This run uses the IHP SG13G2 PDK with a modified .lib file. The gates' delay, capacitance and power values were changed, so the results differ from those of the original IHP SG13G2. The other PDK files (.lef, .gds, wire RC) are unchanged.

**config.mk**
```make
export PLATFORM = ihp-sg13g2
export DESIGN_NAME = pipelined_tree_comparator
export DESIGN_NICKNAME = d
export VERILOG_FILES = /design/src/rtl/tree_cmp_pkg.sv /design/src/rtl/cmp_tree_node.sv /design/src/rtl/pipelined_tree_comparator.sv
export SDC_FILE = /design/constraint.sdc
export NUM_CORES = 1
export LEC_CHECK = 0
export ABC_AREA = 1
export BUFFER_PORTS_ARGS = -buffer_cell sg13g2_buf_4
export CAP_MARGIN = 25
export CORE_MARGIN = 20
export CORE_UTILIZATION = 54
export DETAILED_ROUTE_END_ITERATION = 6
export GPL_TIMING_DRIVEN = 0
export LIB_FILES = /design/modified/sg13g2_stdcell_typ_1p20V_25C.lib
export PLACE_DENSITY = 0.81
export SETUP_SLACK_MARGIN = 0.3
export SLEW_MARGIN = 20
export SYNTH_ARGS = -nofsm -noshare
export SYNTH_HDL_FRONTEND = slang
export SYNTH_SLANG_ARGS = --single-unit
```
**constraint.sdc**
```tcl
create_clock -name clk -period 0.8 [get_ports clk]
set_clock_uncertainty 0.1 [all_clocks]
set_input_delay 0.16 -clock clk [delete_from_list [all_inputs] [get_ports clk]]
set_output_delay 0.16 -clock clk [all_outputs]
set_load 0.05 [all_outputs]
```
**src/rtl/tree_cmp_pkg.sv**
```systemverilog
// Shared types and helpers for the pipelined magnitude comparator tree.
package tree_cmp_pkg;

    typedef struct packed {
        logic g;
        logic l;
    } cmp_pair_t;

    // Higher-significance pair dominates; the lower pair decides only on a tie.
    function automatic cmp_pair_t cmp_merge(cmp_pair_t hi, cmp_pair_t lo);
        cmp_pair_t r;
        r.g = hi.g | (~hi.l & lo.g);
        r.l = hi.l | (~hi.g & lo.l);
        return r;
    endfunction

    // First flat index of tree level k (k >= 1) when levels are packed back to back.
    function automatic int unsigned lvl_offset(int unsigned width, int unsigned k);
        return width - (width >> (k - 1));
    endfunction

endpackage

```
**src/rtl/cmp_tree_node.sv**
```systemverilog
// Combinational merge node: folds a high/low compare pair into one.
module cmp_tree_node
    import tree_cmp_pkg::*;
(
    input  cmp_pair_t hi,
    input  cmp_pair_t lo,
    output cmp_pair_t y
);

    assign y = cmp_merge(hi, lo);

endmodule

```
**src/rtl/pipelined_tree_comparator.sv**
```systemverilog
// Pipelined signed/unsigned magnitude comparator: one registered merge level per
// tree level, global-stall flow control.
module pipelined_tree_comparator
    import tree_cmp_pkg::*;
#(
    parameter  int unsigned WIDTH  = 16,
    localparam int unsigned LEVELS = $clog2(WIDTH)
) (
    input  logic             clk,
    input  logic             rst_n,
    input  logic             in_valid,
    output logic             in_ready,
    input  logic [WIDTH-1:0] a,
    input  logic [WIDTH-1:0] b,
    input  logic             signed_mode,
    output logic             out_valid,
    input  logic             out_ready,
    output logic             gt,
    output logic             lt,
    output logic             eq
);

    localparam int unsigned NODES = WIDTH - 1;

    if (WIDTH < 2 || (WIDTH & (WIDTH - 1)) != 0) begin : g_bad_width
        $error("pipelined_tree_comparator: WIDTH must be a power of two >= 2");
    end

    cmp_pair_t             leaf_c  [WIDTH];
    cmp_pair_t             node_c  [NODES];
    cmp_pair_t             stage_q [NODES];
    logic      [LEVELS-1:0] vld_q;
    logic                   adv;

    // Leaf pairs; the sign bit swaps roles in two's-complement mode.
    for (genvar i = 0; i < WIDTH; i++) begin : g_leaf
        if (i == WIDTH - 1) begin : g_msb
            assign leaf_c[i] = signed_mode ? '{g: ~a[i] & b[i],  l: a[i] & ~b[i]}
                                           : '{g: a[i] & ~b[i],  l: ~a[i] & b[i]};
        end else begin : g_lsb
            assign leaf_c[i] = '{g: a[i] & ~b[i], l: ~a[i] & b[i]};
        end
    end

    // Level k merges the previous level (leaves for k=1) into WIDTH>>k pairs.
    for (genvar k = 1; k <= LEVELS; k++) begin : g_lvl
        localparam int unsigned N   = WIDTH >> k;
        localparam int unsigned OFF = lvl_offset(WIDTH, k);
        for (genvar j = 0; j < N; j++) begin : g_node
            cmp_pair_t hi_c;
            cmp_pair_t lo_c;
            cmp_pair_t y_c;
            if (k == 1) begin : g_from_leaf
                assign hi_c = leaf_c[2*j+1];
                assign lo_c = leaf_c[2*j];
            end else begin : g_from_stage
                localparam int unsigned SRC = lvl_offset(WIDTH, k - 1);
                assign hi_c = stage_q[SRC+2*j+1];
                assign lo_c = stage_q[SRC+2*j];
            end
            cmp_tree_node u_node (
                .hi (hi_c),
                .lo (lo_c),
                .y  (y_c)
            );
            assign node_c[OFF+j] = y_c;
        end
    end

    assign adv      = out_ready | ~out_valid;
    assign in_ready = adv;

    // Whole pipeline moves or holds as one; bubbles travel with their slot.
    always_ff @(posedge clk or negedge rst_n) begin
        if (!rst_n) begin
            stage_q <= '{default: '0};
            vld_q   <= '0;
        end else if (adv) begin
            stage_q <= node_c;
            vld_q   <= (vld_q << 1) | LEVELS'(in_valid);
        end
    end

    assign out_valid = vld_q[LEVELS-1];
    assign gt        = stage_q[NODES-1].g;
    assign lt        = stage_q[NODES-1].l;
    assign eq        = ~stage_q[NODES-1].g & ~stage_q[NODES-1].l;

endmodule

```
**ihp-sg13g2_excerpts/config.mk**
```make
# Some lines of ihp-sg13g2/config.mk
# A value set with ?= is a default, which the design's own settings replace.
export DONT_USE_CELLS += \
sg13g2_lgcp_1 \
sg13g2_sighold \
sg13g2_slgcp_1 \
sg13g2_dfrbp_2
export CORE_MARGIN ?= 17.5
export PLACE_DENSITY ?= 0.65
export MIN_ROUTING_LAYER    ?= Metal2
export MAX_ROUTING_LAYER    ?= Metal5
```
**ihp-sg13g2_excerpts/tech.lef**
```lef
# Some lines of ihp-sg13g2/lef/sg13g2_tech.lef
LAYER Metal1
  TYPE ROUTING ;
  DIRECTION HORIZONTAL ;
  PITCH 0.42 ;
  WIDTH 0.16 ;
END Metal1
LAYER Metal2
  TYPE ROUTING ;
  DIRECTION VERTICAL ;
  PITCH 0.48 ;
  WIDTH 0.20 ;
END Metal2
LAYER Metal3
  TYPE ROUTING ;
  DIRECTION HORIZONTAL ;
  PITCH 0.42 ;
  WIDTH 0.20 ;
END Metal3
LAYER Metal4
  TYPE ROUTING ;
  DIRECTION VERTICAL ;
  PITCH 0.48 ;
  WIDTH 0.20 ;
END Metal4
LAYER Metal5
  TYPE ROUTING ;
  DIRECTION HORIZONTAL ;
  PITCH 0.42 ;
  WIDTH 0.20 ;
END Metal5
# Some lines of ihp-sg13g2/lef/sg13g2_stdcell.lef
SITE CoreSite
  CLASS CORE ;
  SIZE 0.48 BY 3.78 ;
END CoreSite
```
**ihp-sg13g2_excerpts/setRC.tcl**
```tcl
# Some lines of ihp-sg13g2/setRC.tcl
# kohm/um and pF/um, for estimates until the routed wires are extracted.
set_layer_rc -layer Metal2 -resistance 2.53519E-03 -capacitance 1.69121E-04
set_layer_rc -layer Metal3 -resistance 1.54329E-03 -capacitance 1.82832E-04
set_layer_rc -layer Metal4 -resistance 6.31424E-04 -capacitance 1.66454E-04
set_layer_rc -layer Metal5 -resistance 6.84051E-04 -capacitance 8.57431E-05
set_wire_rc -signal -resistance 2.07259E-03 -capacitance 1.73072E-04
set_wire_rc -clock -resistance 2.48603E-03 -capacitance 1.44812E-04
```
**ihp-sg13g2_excerpts/modified/cells.lib**
```liberty
/* modified .lib (not the original values) */
/* An excerpt, not the whole library; the values are the modified ones that the flow read. It holds,
   for a selection of cell families, the type with the most instances after synthesis of the first
   run. It also covers part of the worst setup path after synthesis of the first run. Some of that
   path's arcs have their delay table, with only the index points near the path's slews and loads.
   Further tables are examples, with their first few index points only. Other cells, attributes and
   tables are omitted. */
/* /design/modified/sg13g2_stdcell_typ_1p20V_25C.lib (modified) */
library (sg13g2_stdcell_typ_1p20V_25C) {
  delay_model : table_lookup;
  capacitive_load_unit (1,pf);
  leakage_power_unit : "1pW";
  time_unit : "1ns";
  voltage_unit : "1V";
  nom_voltage : 1.2;
  power_lut_template (POWER_7x7ds1) {
    variable_1 : input_transition_time;
    variable_2 : total_output_net_capacitance;
  }
  lu_table_template (TIMING_DELAY_7x7ds1) {
    variable_1 : input_net_transition;
    variable_2 : total_output_net_capacitance;
  }
  power_lut_template (passive_POWER_7x1ds1) {
    variable_1 : input_transition_time;
  }
  cell (sg13g2_a21oi_1) {
    area : 9.072;
    pin (Y) {
      direction : "output";
      function : "!((A1*A2)+B1)";
      timing () {
        related_pin : "A2";
        timing_sense : negative_unate;
        timing_type : combinational;
        cell_rise (TIMING_DELAY_7x7ds1) {
          index_1 ("0.0966, 0.174, 0.3294");
          index_2 ("0.001, 0.0234, 0.039");
          values ( \
            "0.0573559, 0.15155, 0.213986", \
            "0.0690938, 0.170758, 0.233796", \
            "0.0844284, 0.204624, 0.27174" \
          );
        }
      }
    }
    pin (A1) {
      direction : "input";
      capacitance : 0.00280295;
    }
    pin (A2) {
      direction : "input";
      capacitance : 0.00283603;
    }
    pin (B1) {
      direction : "input";
      capacitance : 0.00267681;
    }
  }
  cell (sg13g2_a22oi_1) {
    area : 10.8486;
    cell_leakage_power : 251.346;
    pin (Y) {
      direction : "output";
      function : "!((A1*A2)+(B1*B2))";
      internal_power () {
        related_pin : "B2";
        rise_power (POWER_7x7ds1) {
          index_1 ("0.0186, 0.0966, 0.174");
          index_2 ("0.001, 0.0234, 0.039");
          values ( \
            "0.00154933, 0.00169563, 0.00168857", \
            "0.00139079, 0.00156025, 0.00159642", \
            "0.00142216, 0.00154863, 0.00154352" \
          );
        }
      }
    }
    pin (A1) {
      direction : "input";
      capacitance : 0.00288636;
    }
    pin (A2) {
      direction : "input";
      capacitance : 0.00287899;
    }
    pin (B1) {
      direction : "input";
      capacitance : 0.00282522;
    }
    pin (B2) {
      direction : "input";
      capacitance : 0.00280431;
    }
  }
  cell (sg13g2_buf_2) {
    area : 9.072;
    pin (X) {
      direction : "output";
      function : "A";
      timing () {
        related_pin : "A";
        timing_sense : positive_unate;
        timing_type : combinational;
        cell_fall (TIMING_DELAY_7x7ds1) {
          index_1 ("0.0186, 0.0966");
          index_2 ("0.0468, 0.078");
          values ( \
            "0.109086, 0.140358", \
            "0.142533, 0.173881" \
          );
        }
      }
    }
    pin (A) {
      direction : "input";
      capacitance : 0.00256687;
    }
  }
  cell (sg13g2_buf_8) {
    area : 23.5872;
    cell_leakage_power : 1108.3;
    pin (X) {
      direction : "output";
      function : "A";
    }
    pin (A) {
      direction : "input";
      capacitance : 0.00839446;
    }
  }
  cell (sg13g2_dfrbpq_1) {
    area : 48.9888;
    cell_leakage_power : 760.669;
    pin (Q) {
      direction : "output";
      function : "IQ";
      timing () {
        related_pin : "CLK";
        timing_sense : non_unate;
        timing_type : rising_edge;
        cell_rise (TIMING_DELAY_7x7ds1) {
          index_1 ("0.0186, 0.0966");
          index_2 ("0.039, 0.0648");
          values ( \
            "0.280764, 0.356947", \
            "0.321322, 0.397125" \
          );
        }
      }
    }
    pin (CLK) {
      direction : "input";
      capacitance : 0.00285277;
      internal_power () {
        rise_power (passive_POWER_7x1ds1) {
          index_1 ("0.0186, 0.0966, 0.174");
          values ( \
            "0.0104945, 0.0101275, 0.0101526" \
          );
        }
      }
    }
    pin (D) {
      direction : "input";
      capacitance : 0.00146221;
    }
    pin (RESET_B) {
      direction : "input";
      capacitance : 0.00523926;
    }
    ff (IQ,IQN) {
      clear : "RESET_B'";
      clocked_on : "CLK";
      next_state : "D";
    }
  }
  cell (sg13g2_inv_1) {
    area : 5.4432;
    cell_leakage_power : 59.853;
    pin (Y) {
      direction : "output";
      function : "!(A)";
      timing () {
        related_pin : "A";
        timing_sense : negative_unate;
        timing_type : combinational;
        cell_fall (TIMING_DELAY_7x7ds1) {
          index_1 ("0.0186, 0.0966, 0.174");
          index_2 ("0.001, 0.0234");
          values ( \
            "0.0200826, 0.0728697", \
            "0.040081, 0.119028", \
            "0.0509109, 0.153414" \
          );
        }
      }
    }
    pin (A) {
      direction : "input";
      capacitance : 0.00298215;
    }
  }
  cell (sg13g2_nand3b_1) {
    area : 12.7008;
    cell_leakage_power : 168.155;
    pin (Y) {
      direction : "output";
      function : "!(!A_N*B*C)";
      timing () {
        related_pin : "A_N";
        timing_sense : positive_unate;
        timing_type : combinational;
        cell_rise (TIMING_DELAY_7x7ds1) {
          index_1 ("0.0186, 0.0966, 0.174");
          index_2 ("0.001, 0.0234");
          values ( \
            "0.0334938, 0.072895", \
            "0.0538917, 0.0936789", \
            "0.0668456, 0.106902" \
          );
        }
      }
      internal_power () {
        related_pin : "C";
        rise_power (POWER_7x7ds1) {
          index_1 ("0.0186, 0.0966");
          index_2 ("0.001, 0.0234, 0.039");
          values ( \
            "0.00121025, 0.00121867, 0.00120104", \
            "0.00110908, 0.00116728, 0.00115883" \
          );
        }
      }
    }
    pin (A_N) {
      direction : "input";
      capacitance : 0.00248927;
    }
    pin (B) {
      direction : "input";
      capacitance : 0.00332986;
    }
    pin (C) {
      direction : "input";
      capacitance : 0.00334862;
    }
  }
  cell (sg13g2_nor2b_1) {
    area : 9.072;
    cell_leakage_power : 191.479;
    pin (Y) {
      direction : "output";
      function : "!(A+!B_N)";
    }
    pin (A) {
      direction : "input";
      capacitance : 0.00350818;
    }
    pin (B_N) {
      direction : "input";
      capacitance : 0.00271912;
    }
  }
  cell (sg13g2_nor2b_2) {
    area : 12.7008;
    pin (Y) {
      direction : "output";
      function : "!(A+!B_N)";
      timing () {
        related_pin : "B_N";
        timing_sense : positive_unate;
        timing_type : combinational;
        cell_rise (TIMING_DELAY_7x7ds1) {
          index_1 ("0.174, 0.3294");
          index_2 ("0.001, 0.0468, 0.078");
          values ( \
            "0.0794248, 0.155773, 0.2062", \
            "0.100182, 0.177425, 0.227874" \
          );
        }
      }
    }
    pin (A) {
      direction : "input";
      capacitance : 0.00680598;
    }
    pin (B_N) {
      direction : "input";
      capacitance : 0.00321656;
    }
  }
  cell (sg13g2_o21ai_1) {
    area : 9.072;
    cell_leakage_power : 241.882;
    pin (Y) {
      direction : "output";
      function : "!((A1+A2)*B1)";
      timing () {
        related_pin : "A1";
        timing_sense : negative_unate;
        timing_type : combinational;
        cell_rise (TIMING_DELAY_7x7ds1) {
          index_1 ("0.0186, 0.0966");
          index_2 ("0.001, 0.0234, 0.039");
          values ( \
            "0.0534732, 0.178902, 0.264787", \
            "0.0762786, 0.204826, 0.290938" \
          );
        }
      }
    }
    pin (A1) {
      direction : "input";
      capacitance : 0.0028321;
    }
    pin (A2) {
      direction : "input";
      capacitance : 0.0028061;
    }
    pin (B1) {
      direction : "input";
      capacitance : 0.00269609;
    }
  }
}
```
(results with the modified .lib)
======== After elaboration in Yosys (flattened, before gate mapping) ========
Cells that the tools add are included.
storage, ports and cells
  bits of input ports ..................... 37
  logic and storage cells ................. 192
  register bits ........................... 34
  output and inout port bits .............. 5
cells by class
  muxes and demuxes ....................... 1
  bitwise operators ....................... 160
operators with widths
  operator     number
  $not 1->1    65
  $and 1x1->1  63
  $or 1x1->1   31
  $or 4x1->4   1
  $mux 2       1

======== Longest topological paths before layout ========
Gate-level depths: netlist of the first run.
  depth in word-level cells ............... 6
  mapped depth ............................ 6
  gate-level depth less buffers ........... 6

======== Cells and area by module ========
From an unflattened synthesis of the first run, not the netlist that was laid out.
unflattened totals
  cells, all modules ...................... 276
  area total of the unflattened synthesis .. 3,799.4 um2
modules (own cells, without submodules)
  module                     area an instance (um2)  cells an instance  instances
  pipelined_tree_comparator  3,037.3                 186                1
  cmp_tree_node              50.8                    6                  15

======== Worst setup path after synthesis of the first run ========
No wires, ideal clock.
  path type ............................... register -> register
  start point ............................. register vld_q[3]
  end point ............................... register stage_q (netlist bit g_lvl[3].g_node[0].lo_c[0])
  arrival ................................. 674 ps
  path buffers ............................ 1
  cell stages (with the launch flop) ...... 5
  setup slack ............................. -102 ps
  clock period less this slack ............ 902 ps
  cells stage by stage .................... dfrbpq_1 nor2b_2 inv_1 buf_2 a21oi_1
on the way
  longest elaborated chain between the ends .. 2
ends and longest elaborated chain
  item                    line                             RTL
  from (decl)             pipelined_tree_comparator.sv:32  logic [LEVELS-1:0] vld_q;
  from (signal assigned)  pipelined_tree_comparator.sv:80  vld_q <= (vld_q << 1) | LEVELS'(in_valid);
  $not 1->1               pipelined_tree_comparator.sv:70  assign adv = out_ready | ~out_valid;
  $or 1x1->1              pipelined_tree_comparator.sv:70
  named net in_ready      pipelined_tree_comparator.sv:12  output logic in_ready,
  to (signal assigned)    pipelined_tree_comparator.sv:79  stage_q <= node_c;
  to (decl)               pipelined_tree_comparator.sv:31  cmp_pair_t stage_q [NODES];
The timed path passes the listed nets, and every way through them passes these cells.
A chain may end at the register's enable or synchronous reset.

======== Final worst setup path of the first run ========
  start point ............................. register vld_q[3]
  end point ............................... output in_ready
on the way
  longest elaborated chain between the ends .. 2
ends and longest elaborated chain
  item        line
  $not 1->1   pipelined_tree_comparator.sv:70
  $or 1x1->1  pipelined_tree_comparator.sv:70
  to (decl)   pipelined_tree_comparator.sv:12
No other way between the ends.

======== Cells and area after synthesis of the first run, for the excerpt's cell types ========
cells by type
  cell type        number  area (um2)
  dfrbpq_1         34      1,665.6
  inv_1            26      141.5
  nor2b_1          22      199.6
  a22oi_1          20      217.0
  a21oi_1          18      163.3
  nand3b_1         16      203.2
  buf_8            3       70.8
  buf_2            3       27.2
  nor2b_2          1       12.7
  o21ai_1          1       9.1
  other types (5)  50      399.2
  total            194     3,109.1

======== Cell delays on the worst setup path before layout of the first run ========
No wires, ideal clock.
launch
  path type ............................... register -> register
  clock arrival at the launching flip-flop .. 0.0000 ns
arc by arc
  cell type  arc     edge in and out  input slew (ns)  load (pF)  cell delay (ns)  output arrival (ns)
  dfrbpq_1   CLK->Q  rise->rise       0.0000           0.0533     0.3133           0.3133
  nor2b_2    B_N->Y  rise->rise       0.2362           0.0168     0.1142           0.4274
  inv_1      A->Y    rise->fall       0.0503           0.0060     0.0424           0.4698
  buf_2      A->X    fall->fall       0.0310           0.0755     0.1432           0.6130
  a21oi_1    A2->Y   fall->rise       0.1107           0.0014     0.0614           0.6744
end of the path
  arrival ................................. 0.6744 ns
  required time ........................... 0.5729 ns
  setup slack ............................. -0.1016 ns

(results with the modified .lib)
==> impl_results.md, run 1 <==
* First DRT Iteration DRCs at 150
* Drt wl/cell at about 28 um
* Metal4 Use GR at less than 1%
* Routability Congestion at about 0.54
* Non-Filler Instances at ~280
* Sequential share of the synthesized area at 53.6%
* Period minus WS final at a little over 900 ps
* P&R area growth vs syn at 48.9%
* Library cells used by synthesis at 15
* Vias in the first global route at between 1.5k and 2k
* Clock Root Buffer: buf_4
* Pin count of the biggest net entering global routing at 9
* Measured slew at the worst slew-check pin at between 100 and 150 ps
* # Max-Cap Violations at 0
* Vias at between 1.5k and 2k
* Critical Path RT at 540 ps
* Depth of the worst register-to-register path at 9
* Global Route Metal3 Usage at roughly a tenth
* Hold path cells at 3
* Cts bufs inserted at 9
* Fin crit share at 115%
* Crit Path Category: reg -> out
* Core ar. at approximately 0.0054 mm^2
* Max-fanout violation count at 0
* Dpl hpwl at 5390 um
* Clk sink count at 34
* PortBufs at a little over 40
* Clock transition at path regs at about 30 ps
* Synthesis-stage register bit count at 34
* DR pass1 iterations at 4
* Max Fclk at approximately 1100 MHz
* FP Rows at 19
* Critical path capture point type: primary output
* First-pass GRT wire length at 11800 um
* Tot Pwr at roughly 5900 uW
* Worst-Skew Late Latency at between 150 and 200 ps
* Yosys warns at 1
* Simple-Gate Fraction of Synth Area at about a quarter
* TritonCTS clock tree: built
* Complex-gate fraction of the synthesized area at between 10% and 20%
* Max Root-Sink Buffers at 2
* Routing usage on Metal2 at between 20% and 30%
* Commonest non-fill, non-tap cell in the layout: buf_4
* Tap Cells at 0
* Crit start category: flop
* Slew Viols, Final at 0
* Gr busiest metal: Metal2
* Pre-CTS setup slack at -373 ps
* DIE HEIGHT at ~120 um
* Pwr Density at 1270 mW/mm^2
* H-tree level count at 3
* Initial Util at a little under three fifths
* ANT nets after route at 0
* Slew margin rel. at between 90% and 100%
* IO Count at 42
* VDD IR max at roughly 14 mV
* Syn_area_per_cell at between 15 and 20 um^2
* Syn Inst Count at between 150 and 200
* Final WL at just under 8000 um
* Post-synthesis xor/xnor area fraction at 0%
* Drt drc at 0
* Leakage at roughly 0.17 uW
* Synthesized cell area at a little over 0.003 mm^2
* Arrival time at the worst endpoint at 660 ps
* Final setup TNS at -2560 ps
* Commonest non-fill, non-tap cells in the layout: buf_4, inv_1, dfrbpq_1
* Mapped Nets at approximately 230
* Worst setup margin at -122 ps
* Remaining Overflow, GRT at 0
* Die Area at 0.0134 mm^2
* Final setup fails at 35
* Share of post-route cells with drive strength above 1 at between 30% and 40%
* Largest family of logic cells by synthesized area: simple AND/OR/NAND/NOR gates
* # nets final at 310
* Crit path max fanout at 4
* Unrepaired setup endpoints after global routing: true
* ANT cells at 0
* Violated checks: negative setup slack
* Die X at 116 um
* Status: finished, violations left
* Hold WC Path Type: in -> reg
* Global-route usage over all layers at between 8 and 9%
* Inst Count DP at roughly 250
* Endpoints failing hold at 0
* Mux contribution to synthesized area at 0%
* Post-DR vias/cell at about 6.0
* Initial antenna violation count at 0
worst max-delay path, stage by stage, from the launching register on:
cell,delay (ps)
dfrbpq_2,200
nor2b_2,90
inv_4,40
buf_8,70
buf_16,70
area by class of cell:
type | count | area (um^2)
flip-flops and latches | 34 | 1670
multi-input cells | 127 | 1240
repair buffers | 68 | 1210
fillers | 176 | 782
plain buffers | 7 | 194
inverters | 26 | 147
clock buffers | 9 | 131
clock inverters | 6 | 32.7
path summary, 6_finish.rpt:
path | endpoint | slack, ps | startpoint
worst min register to register | g_lvl[3].g_node[0].lo_c[0]$_DFFE_PN0P_ | 180 | g_lvl[3].g_node[0].lo_c[0]$_DFFE_PN0P_
worst max-delay path | in_ready | -120 | vld_q[3]$_DFFE_PN0P_
worst max register to register | g_lvl[2].g_node[3].hi_c[1]$_DFFE_PN0P_ | -100 | vld_q[3]$_DFFE_PN0P_
max in group asynchronous | g_lvl[2].g_node[1].hi_c[1]$_DFFE_PN0P_ | 300 | rst_n
min in group asynchronous | vld_q[2]$_DFFE_PN0P_ | 110 | rst_n
worst min-delay path | g_lvl[2].g_node[0].lo_c[1]$_DFFE_PN0P_ | 5 | a[0]
timing repair:
item	CTS	global route
endpoints found under the setup margin	70	39
hold endpoints to repair	2	6
setup buffers	11	4
resized for setup	49	14
pin swaps	6	8
stage by stage:
stage                     cell area [um^2]  hold slack, ps  util, %
final                                 4630            5.14     85.6
after CTS                             4510           -4.11     83.3
after detailed placement              3870             166     71.5
after floorplan                       3190             140        -
after global routing                  4630           -14.0     85.6
after global placement                3780             168     69.9
sequential cells by signal, summed over array words and instances, names as in the netlist:
name	flops
g_lvl.g_node.lo_c	14
lt	1
g_lvl.g_node.hi_c	14
vld_q	4
gt	1
synth_stat cells:
cell / count / share of area (%)
nor2_1: 19 / 4.4
nand2_1: 14 / 3.3
buf_2: 3 / 0.88
buf_8: 3 / 2.3
a21oi_1: 18 / 5.3
o21ai_1: 1 / 0.29
inv_1: 26 / 4.6
buf_4: 1 / 0.47
nand3b_1: 16 / 6.5
a22oi_1: 20 / 7.0
nand2b_1: 14 / 4.1
nor2b_2: 1 / 0.41
nand3_1: 2 / 0.58
dfrbpq_1: 34 / 54
nor2b_1: 22 / 6.4
per-layer routing:
layer	routed length (um)	vias to the layer above	part of all wire, %
Metal1	-	828	-
Metal2	4370	767	57
Metal3	2900	65	38
Metal4	427	0	5.5
Metal5	0	-	0
where the power goes:
group / switching (uW) / total [uW] / internal [uW]
registers: 269 / 3240 / 2970
clock network: 424 / 752 / 328
logic: 990 / 1870 / 884
total: 1680 / 5860 / 4180
logic make-up (layout without fill, tap and decap cells):
logic type,Yosys count,in the layout
and+or+nand+nor,88,88
AOI/OAI and AO/OA,39,39
DFF,34,34
buffers and inverters,33,116
Power figures use the tool's default switching activity.
==> run 2, diff against run 1 <==
--- a/config.mk
+++ b/config.mk
@@ -11,3 +11,3 @@
 export CORE_MARGIN = 20
-export CORE_UTILIZATION = 54
+export CORE_UTILIZATION = 50
 export DETAILED_ROUTE_END_ITERATION = 6
@@ -15,3 +15,3 @@
 export LIB_FILES = /design/modified/sg13g2_stdcell_typ_1p20V_25C.lib
-export PLACE_DENSITY = 0.81
+export PLACE_DENSITY = 0.76
 export SETUP_SLACK_MARGIN = 0.3
==> constraint.sdc (replaced) <==
create_clock -name clk -period 0.8 [get_ports clk]
set_clock_uncertainty 0.1 [all_clocks]
set_input_delay 0.2 -clock clk [delete_from_list [all_inputs] [get_ports clk]]
set_output_delay 0.2 -clock clk [all_outputs]
set_load 0.05 [all_outputs]
(results with the modified .lib)
==> run 2 against run 1 <==
The run still ends with negative setup slack unresolved. Clock power rose by 1%. Sequential share of layout area fell by 2.2 points. Sequential cell count did not move. Fmax fell by 1.6%. Critical path depth rose by 4. Die area rose by 5.2%. Critical endpoint is now g_lvl[3].g_node[1].hi_c[0]$_DFFE_PN0P_.
==> impl_results.md, run 2 (synthesized netlist as in run 1, its figures left out) <==
* Status: finished, violations left
* Violated checks: negative setup slack
* Clock Root Buffer: buf_4
* Die Area at about 0.014 mm^2
* Max Fclk at 1070 MHz
* Die X at approximately 120 um
* Worst reg-to-reg setup slack at -140 ps
* ANT nets after route at 0
* PortBufs at 41
* Critical Path RT at ~760 ps
* Global-route usage over all layers at between 7 and 8%
* Dpl hpwl at about 5000 um
* Commonest non-fill, non-tap cells in the layout: buf_4, inv_1, dfrbpq_1
* Hold path start: b[0]
* Leakage at about 0.21 uW
* Slew margin rel. at between 90% and 100%
* Unrepaired setup endpoints after global routing: true
* Slew Viols, Final at 0
* ANT cells at 0
* Final setup TNS at -3000 ps
* Crit path max fanout at 8
* Tap Cells at 0
* Non-Filler Instances at 277
* Post-CTS Hold Buffers at 0
* Worst-Skew Late Latency at roughly 190 ps
* Vias at ~1.7k
* Worst setup margin at -137 ps
* TritonCTS clock tree: built
* Inst Count DP at 247
* P&R area growth vs syn at 58.6%
* Depth of the worst register-to-register path at 8
* Critical path capture point type: flop
* Drt wl/cell at ~28 um
* Post-layout util at approximately 83%
* IO Count at between 40 and 50
* Arrival time at the worst endpoint at between 800 and 900 ps
* Remaining Overflow, GRT at 0
* VDD IR max at approximately 9 mV
* Clock transition at path regs at ~40 ps
* Pwr Density at around 1200 mW/mm^2
* Endpoints failing hold at 0
* Initial antenna violation count at 0
* Crit Path Category: reg -> reg
* DIE HEIGHT at roughly 120 um
* DR pass1 iterations at 4
* Tot Pwr at approximately 6100 uW
* Period minus WS final at approximately 940 ps
* Design area at roughly 0.0049 mm^2
* Core ar. at between 0.005 and 0.006 mm^2
* Vias in the first global route at ~1.6k
* Hold path cells at 3
* Share of post-route cells with drive strength above 1 at 33.6%
* Crit start category: flop
* Post-DR vias/cell at between 6 and 7
* Clk sink count at 34
* Final setup fails at 36
* Worst flop-to-flop path startpoint: vld_q[3]$_DFFE_PN0P_
* WHS Endpoint: g_lvl[2].g_node[0].lo_c[0]$_DFFE_PN0P_
* Hold WC Path Type: in -> reg
* First-pass GRT wire length at 10800 um
* Final WL at 7630 um
* Placement Cell Area at about 0.0039 mm^2
* Pin count of the biggest net entering global routing at 9
* FP Rows at 20
* Routability Congestion at 0.525
* Fin crit share at 117%
* Commonest non-fill, non-tap cell in the layout: buf_4
* Cts bufs inserted at 9
* H-tree level count at 3
* Measured slew at the worst slew-check pin at 82.5 ps
* Initial Util at roughly 53%
* # Max-Cap Violations at 0
* Max Root-Sink Buffers at 2
* First DRT Iteration DRCs at 85
* # nets final at a little over 300
* Crit Reg-Reg Endpoint: g_lvl[3].g_node[1].hi_c[0]$_DFFE_PN0P_
* Max-fanout violation count at 0
* Drt drc at 0
==> run 2: cell types whose count changed in the layout (fill, tap and decap cells not counted) <==
cell | previous run | this run
a21oi_1 | 14 | 15
a21oi_2 | 4 | 3
buf_16 | 9 | 18
buf_2 | 8 | 0
buf_8 | 15 | 14
inv_2 | 0 | 1
inv_4 | 1 | 0
nand2_1 | 14 | 11
nand2_2 | 0 | 3
nor2_1 | 13 | 18
nor2_2 | 6 | 1
nor2b_1 | 20 | 18
nor2b_2 | 3 | 5
==> run 2: what timing repair did <==
| action | CTS | global route |
|---|---|---|
| endpoints found under the setup margin | 69 | 39 |
| pin swaps | 5 | 4 |
| setup buffers | 12 | 3 |
| resized for setup | 65 | 16 |
| cloned | 0 | 0 |
==> run 2: layout make-up <==
type                            count  area [um^2]
Sequential cell                    34         1670
Timing Repair Buffer               68         1450
Multi-Input combinational cell    127         1240
Fill cell                         178          982
Buffer                              7          274
Inverter                           26          143
Clock buffer                        9          131
Clock inverter                      6         32.7
==> run 2: worst max-delay path by stage <==
stage / start / cells past startpoint / endpoint
2_1_floorplan: vld_q[3]$_DFFE_PN0P_ / 3 / in_ready
3_3_place_gp: out_ready / 5 / in_ready
3_5_place_dp: out_ready / 7 / g_lvl[3].g_node[1].hi_c[0]$_DFFE_PN0P_
4_1_cts: vld_q[3]$_DFFE_PN0P_ / 4 / in_ready
5_1_grt: vld_q[3]$_DFFE_PN0P_ / 4 / in_ready
6_report: vld_q[3]$_DFFE_PN0P_ / 8 / g_lvl[3].g_node[1].hi_c[0]$_DFFE_PN0P_
==> run 2: per-stage QoR <==
stage               setup WS [ps]  hold slack (ps)
floorplan                    18.5              154
global placement            -32.0              167
detailed placement           -415              169
CTS                          -138             38.6
global route                 -177             27.6
finish                       -137             45.6
==> run 2: layer usage <==
metal | vias to the layer above | wire length (um) | global-route usage [%]
Metal1 | 835 | - | -
Metal2 | 789 | 4300 | 19.7
Metal3 | 72 | 2950 | 9.82
Metal4 | 0 | 386 | 0.136
Metal5 | - | 0 | 0
==> run 2: critical path: stages, from the launching register on <==
cell and delay, ps:
dfrbpq_2 190, nor2b_2 50, buf_8 70, buf_8 60, buf_16 60, buf_16 70, buf_16 60, buf_16 60
a22oi_1 70
==> run 2: power by group <==
part	switching, uW	total (uW)	internal, uW
sequential	243	3210	2970
combinational	1040	2100	1060
clock	433	761	328
total	1720	6070	4350
==> run 3, diff against run 2 <==
- clock period: 0.8 -> 1.15 ns (I/O delays scaled with it)
(results with the modified .lib)
==> run 3 against run 2 <==
Critical endpoint is now in_ready. Final cell count stayed put. Wire length shrank 7.6%. Sequential cell count is the same. Critical path depth down 4. Critical path type is now reg -> out. Register-to-register slack improved by 340 ps. The run now ends clean.
==> impl_results.md, run 3 (synthesized netlist as in run 1, its figures left out) <==
* Crit path max fanout at 2
* Clock Root Buffer: buf_4
* Die Area at between 0.01 and 0.015 mm^2
* Int Power at 2900 uW
* Fin crit share at roughly nine tenths
* ANT cells at 0
* Unrepaired setup endpoints after global routing: true
* Clk sink count at 34
* First DRT Iteration DRCs at about 100
* Final WL at 7050 um
* Drt drc at 0
* DR pass1 iterations at 4
* Crit start category: flop
* Drt wl/cell at between 20 and 30 um
* Final setup fails at 0
* Initial Util at 52.6%
* H-tree level count at 3
* ANT nets after route at 0
* Critical Path RT at around 760 ps
* Status: finished, final reports clean
* Max Root-Sink Buffers at 2
* Max-fanout violation count at 0
* Dpl hpwl at approximately 4500 um
* First-pass GRT wire length at around 10000 um
* Post-DR vias/cell at approximately 5.7
* P&R area growth vs syn at 46.3%
* Hold slack at roughly 130 ps
* Hold WC Path Type: in -> reg
* # Max-Cap Violations at 0
* Final setup TNS at 0 ps
* Endpoints failing hold at 0
* Power share of the clock group at between 10% and 20%
* Seq pwr share at between 50% and 60%
* Switch share at 28.4%
* Leakage at approximately 0.23 uW
* DIE HEIGHT at between 100 and 150 um
* Vias at roughly 1.6k
* Period minus WS final at between 1000 and 1500 ps
* Worst setup margin at 120 ps
* Crit Path Category: reg -> out
* Cts bufs inserted at 9
* Slew Viols, Final at 0
* Commonest non-fill, non-tap cell in the layout: buf_4
* Remaining Overflow, GRT at 0
* Vias in the first global route at between 1.5k and 2k
* Routability Congestion at approximately 0.54
* Pwr Density at a little under 900 mW/mm^2
* Arrival time at the worst endpoint at 640 ps
* FP Rows at 20
* Worst-Skew Late Latency at between 150 and 200 ps
* TritonCTS clock tree: built
* Pre-CTS setup slack at -67.1 ps
* Tap Cells at 0
* Critical path capture point type: primary output
* Core ar. at roughly 0.0059 mm^2
* VDD IR max at between 15 and 20 mV
* # nets final at between 300 and 400
* Commonest non-fill, non-tap cells in the layout: buf_4, inv_1, dfrbpq_1
* Measured slew at the worst slew-check pin at between 200 and 250 ps
* Slew margin rel. at 91.4%
* Initial antenna violation count at 0
* PortBufs at between 40 and 50
* Global-route usage over all layers at between 6 and 7%
* IO Count at 42
* NetSw at about 1100 uW
* Pin count of the biggest net entering global routing at 9
* Share of post-route cells with drive strength above 1 at 30.3%
* Max Fclk at 971 MHz
* Comb power frac at between 30% and 40%
* Clock transition at path regs at approximately 40 ps
* Die X at roughly 120 um
[run 3: worst paths after layout]
kind / startpoint / cells after the start / slack (ps) / to
setup / recovery: vld_q[3]$_DFFE_PN0P_ / 4 / 120 / in_ready
hold / removal: a[12] / 3 / 130 / g_lvl[2].g_node[3].lo_c[1]$_DFFE_PN0P_
setup reg to reg: vld_q[3]$_DFFE_PN0P_ / 8 / 200 / g_lvl[3].g_node[1].hi_c[0]$_DFFE_PN0P_
hold reg to reg: g_lvl[2].g_node[1].lo_c[0]$_DFFE_PN0P_ / 2 / 170 / g_lvl[3].g_node[0].hi_c[0]$_DFFE_PN0P_
max in group asynchronous: rst_n / 3 / 320 / g_lvl[2].g_node[0].lo_c[1]$_DFFE_PN0P_
min in group asynchronous: rst_n / 2 / 350 / g_lvl[4].g_node[0].lo_c[1]$_DFFE_PN0P_
[run 3: timing repair]
item                       4_1_cts  5_1_grt
setup endpoints to repair       33       36
gates resized for setup         36       22
setup buffers                   11        4
pin swaps                        0       19
hold buffers                     0        0
[run 3: metrics by stage]
step	std cells	utilization (%)	total power [uW]	instance area, um^2
6_report	277	76.9	4050	4550
3_3_place_gp	235	62.8	2970	3720
5_1_grt	277	76.9	4230	4550
4_1_cts	273	73.3	3800	4330
3_5_place_dp	247	64.3	3020	3800
2_1_floorplan	194	-	2710	3120
[run 3: layout make-up]
class	count	area, um^2
Multi-Input combinational cell	127	1230
Buffer	7	221
Inverter	26	147
Timing Repair Buffer	68	1120
Fill cell	230	1360
Clock buffer	9	131
Sequential cell	34	1670
Clock inverter	6	32.7
[run 3: power groups by stage]
stage	sequential [uW]	combinational, uW	clock (uW)
after floorplan	2260	448	0
after global placement	2210	758	0
after global routing	2270	1380	587
after detailed placement	2220	797	0
after CTS	2220	1060	526
final	2240	1280	528
[run 3: worst max-delay path, stage by stage (launching register included)]
cell and delay (ps):
dfrbpq_2 200, nor2b_2 80, inv_4 40, buf_8 70, buf_16 70
[run 3: per-layer routing]
| layer | GRT usage, % | wire length (um) | vias up |
|---|---|---|---|
| Metal5 | 0 | 0 | - |
| Metal4 | 0 | 120 | 0 |
| Metal3 | 10.0 | 2820 | 22 |
| Metal2 | 17.7 | 4110 | 735 |
| Metal1 | - | - | 833 |
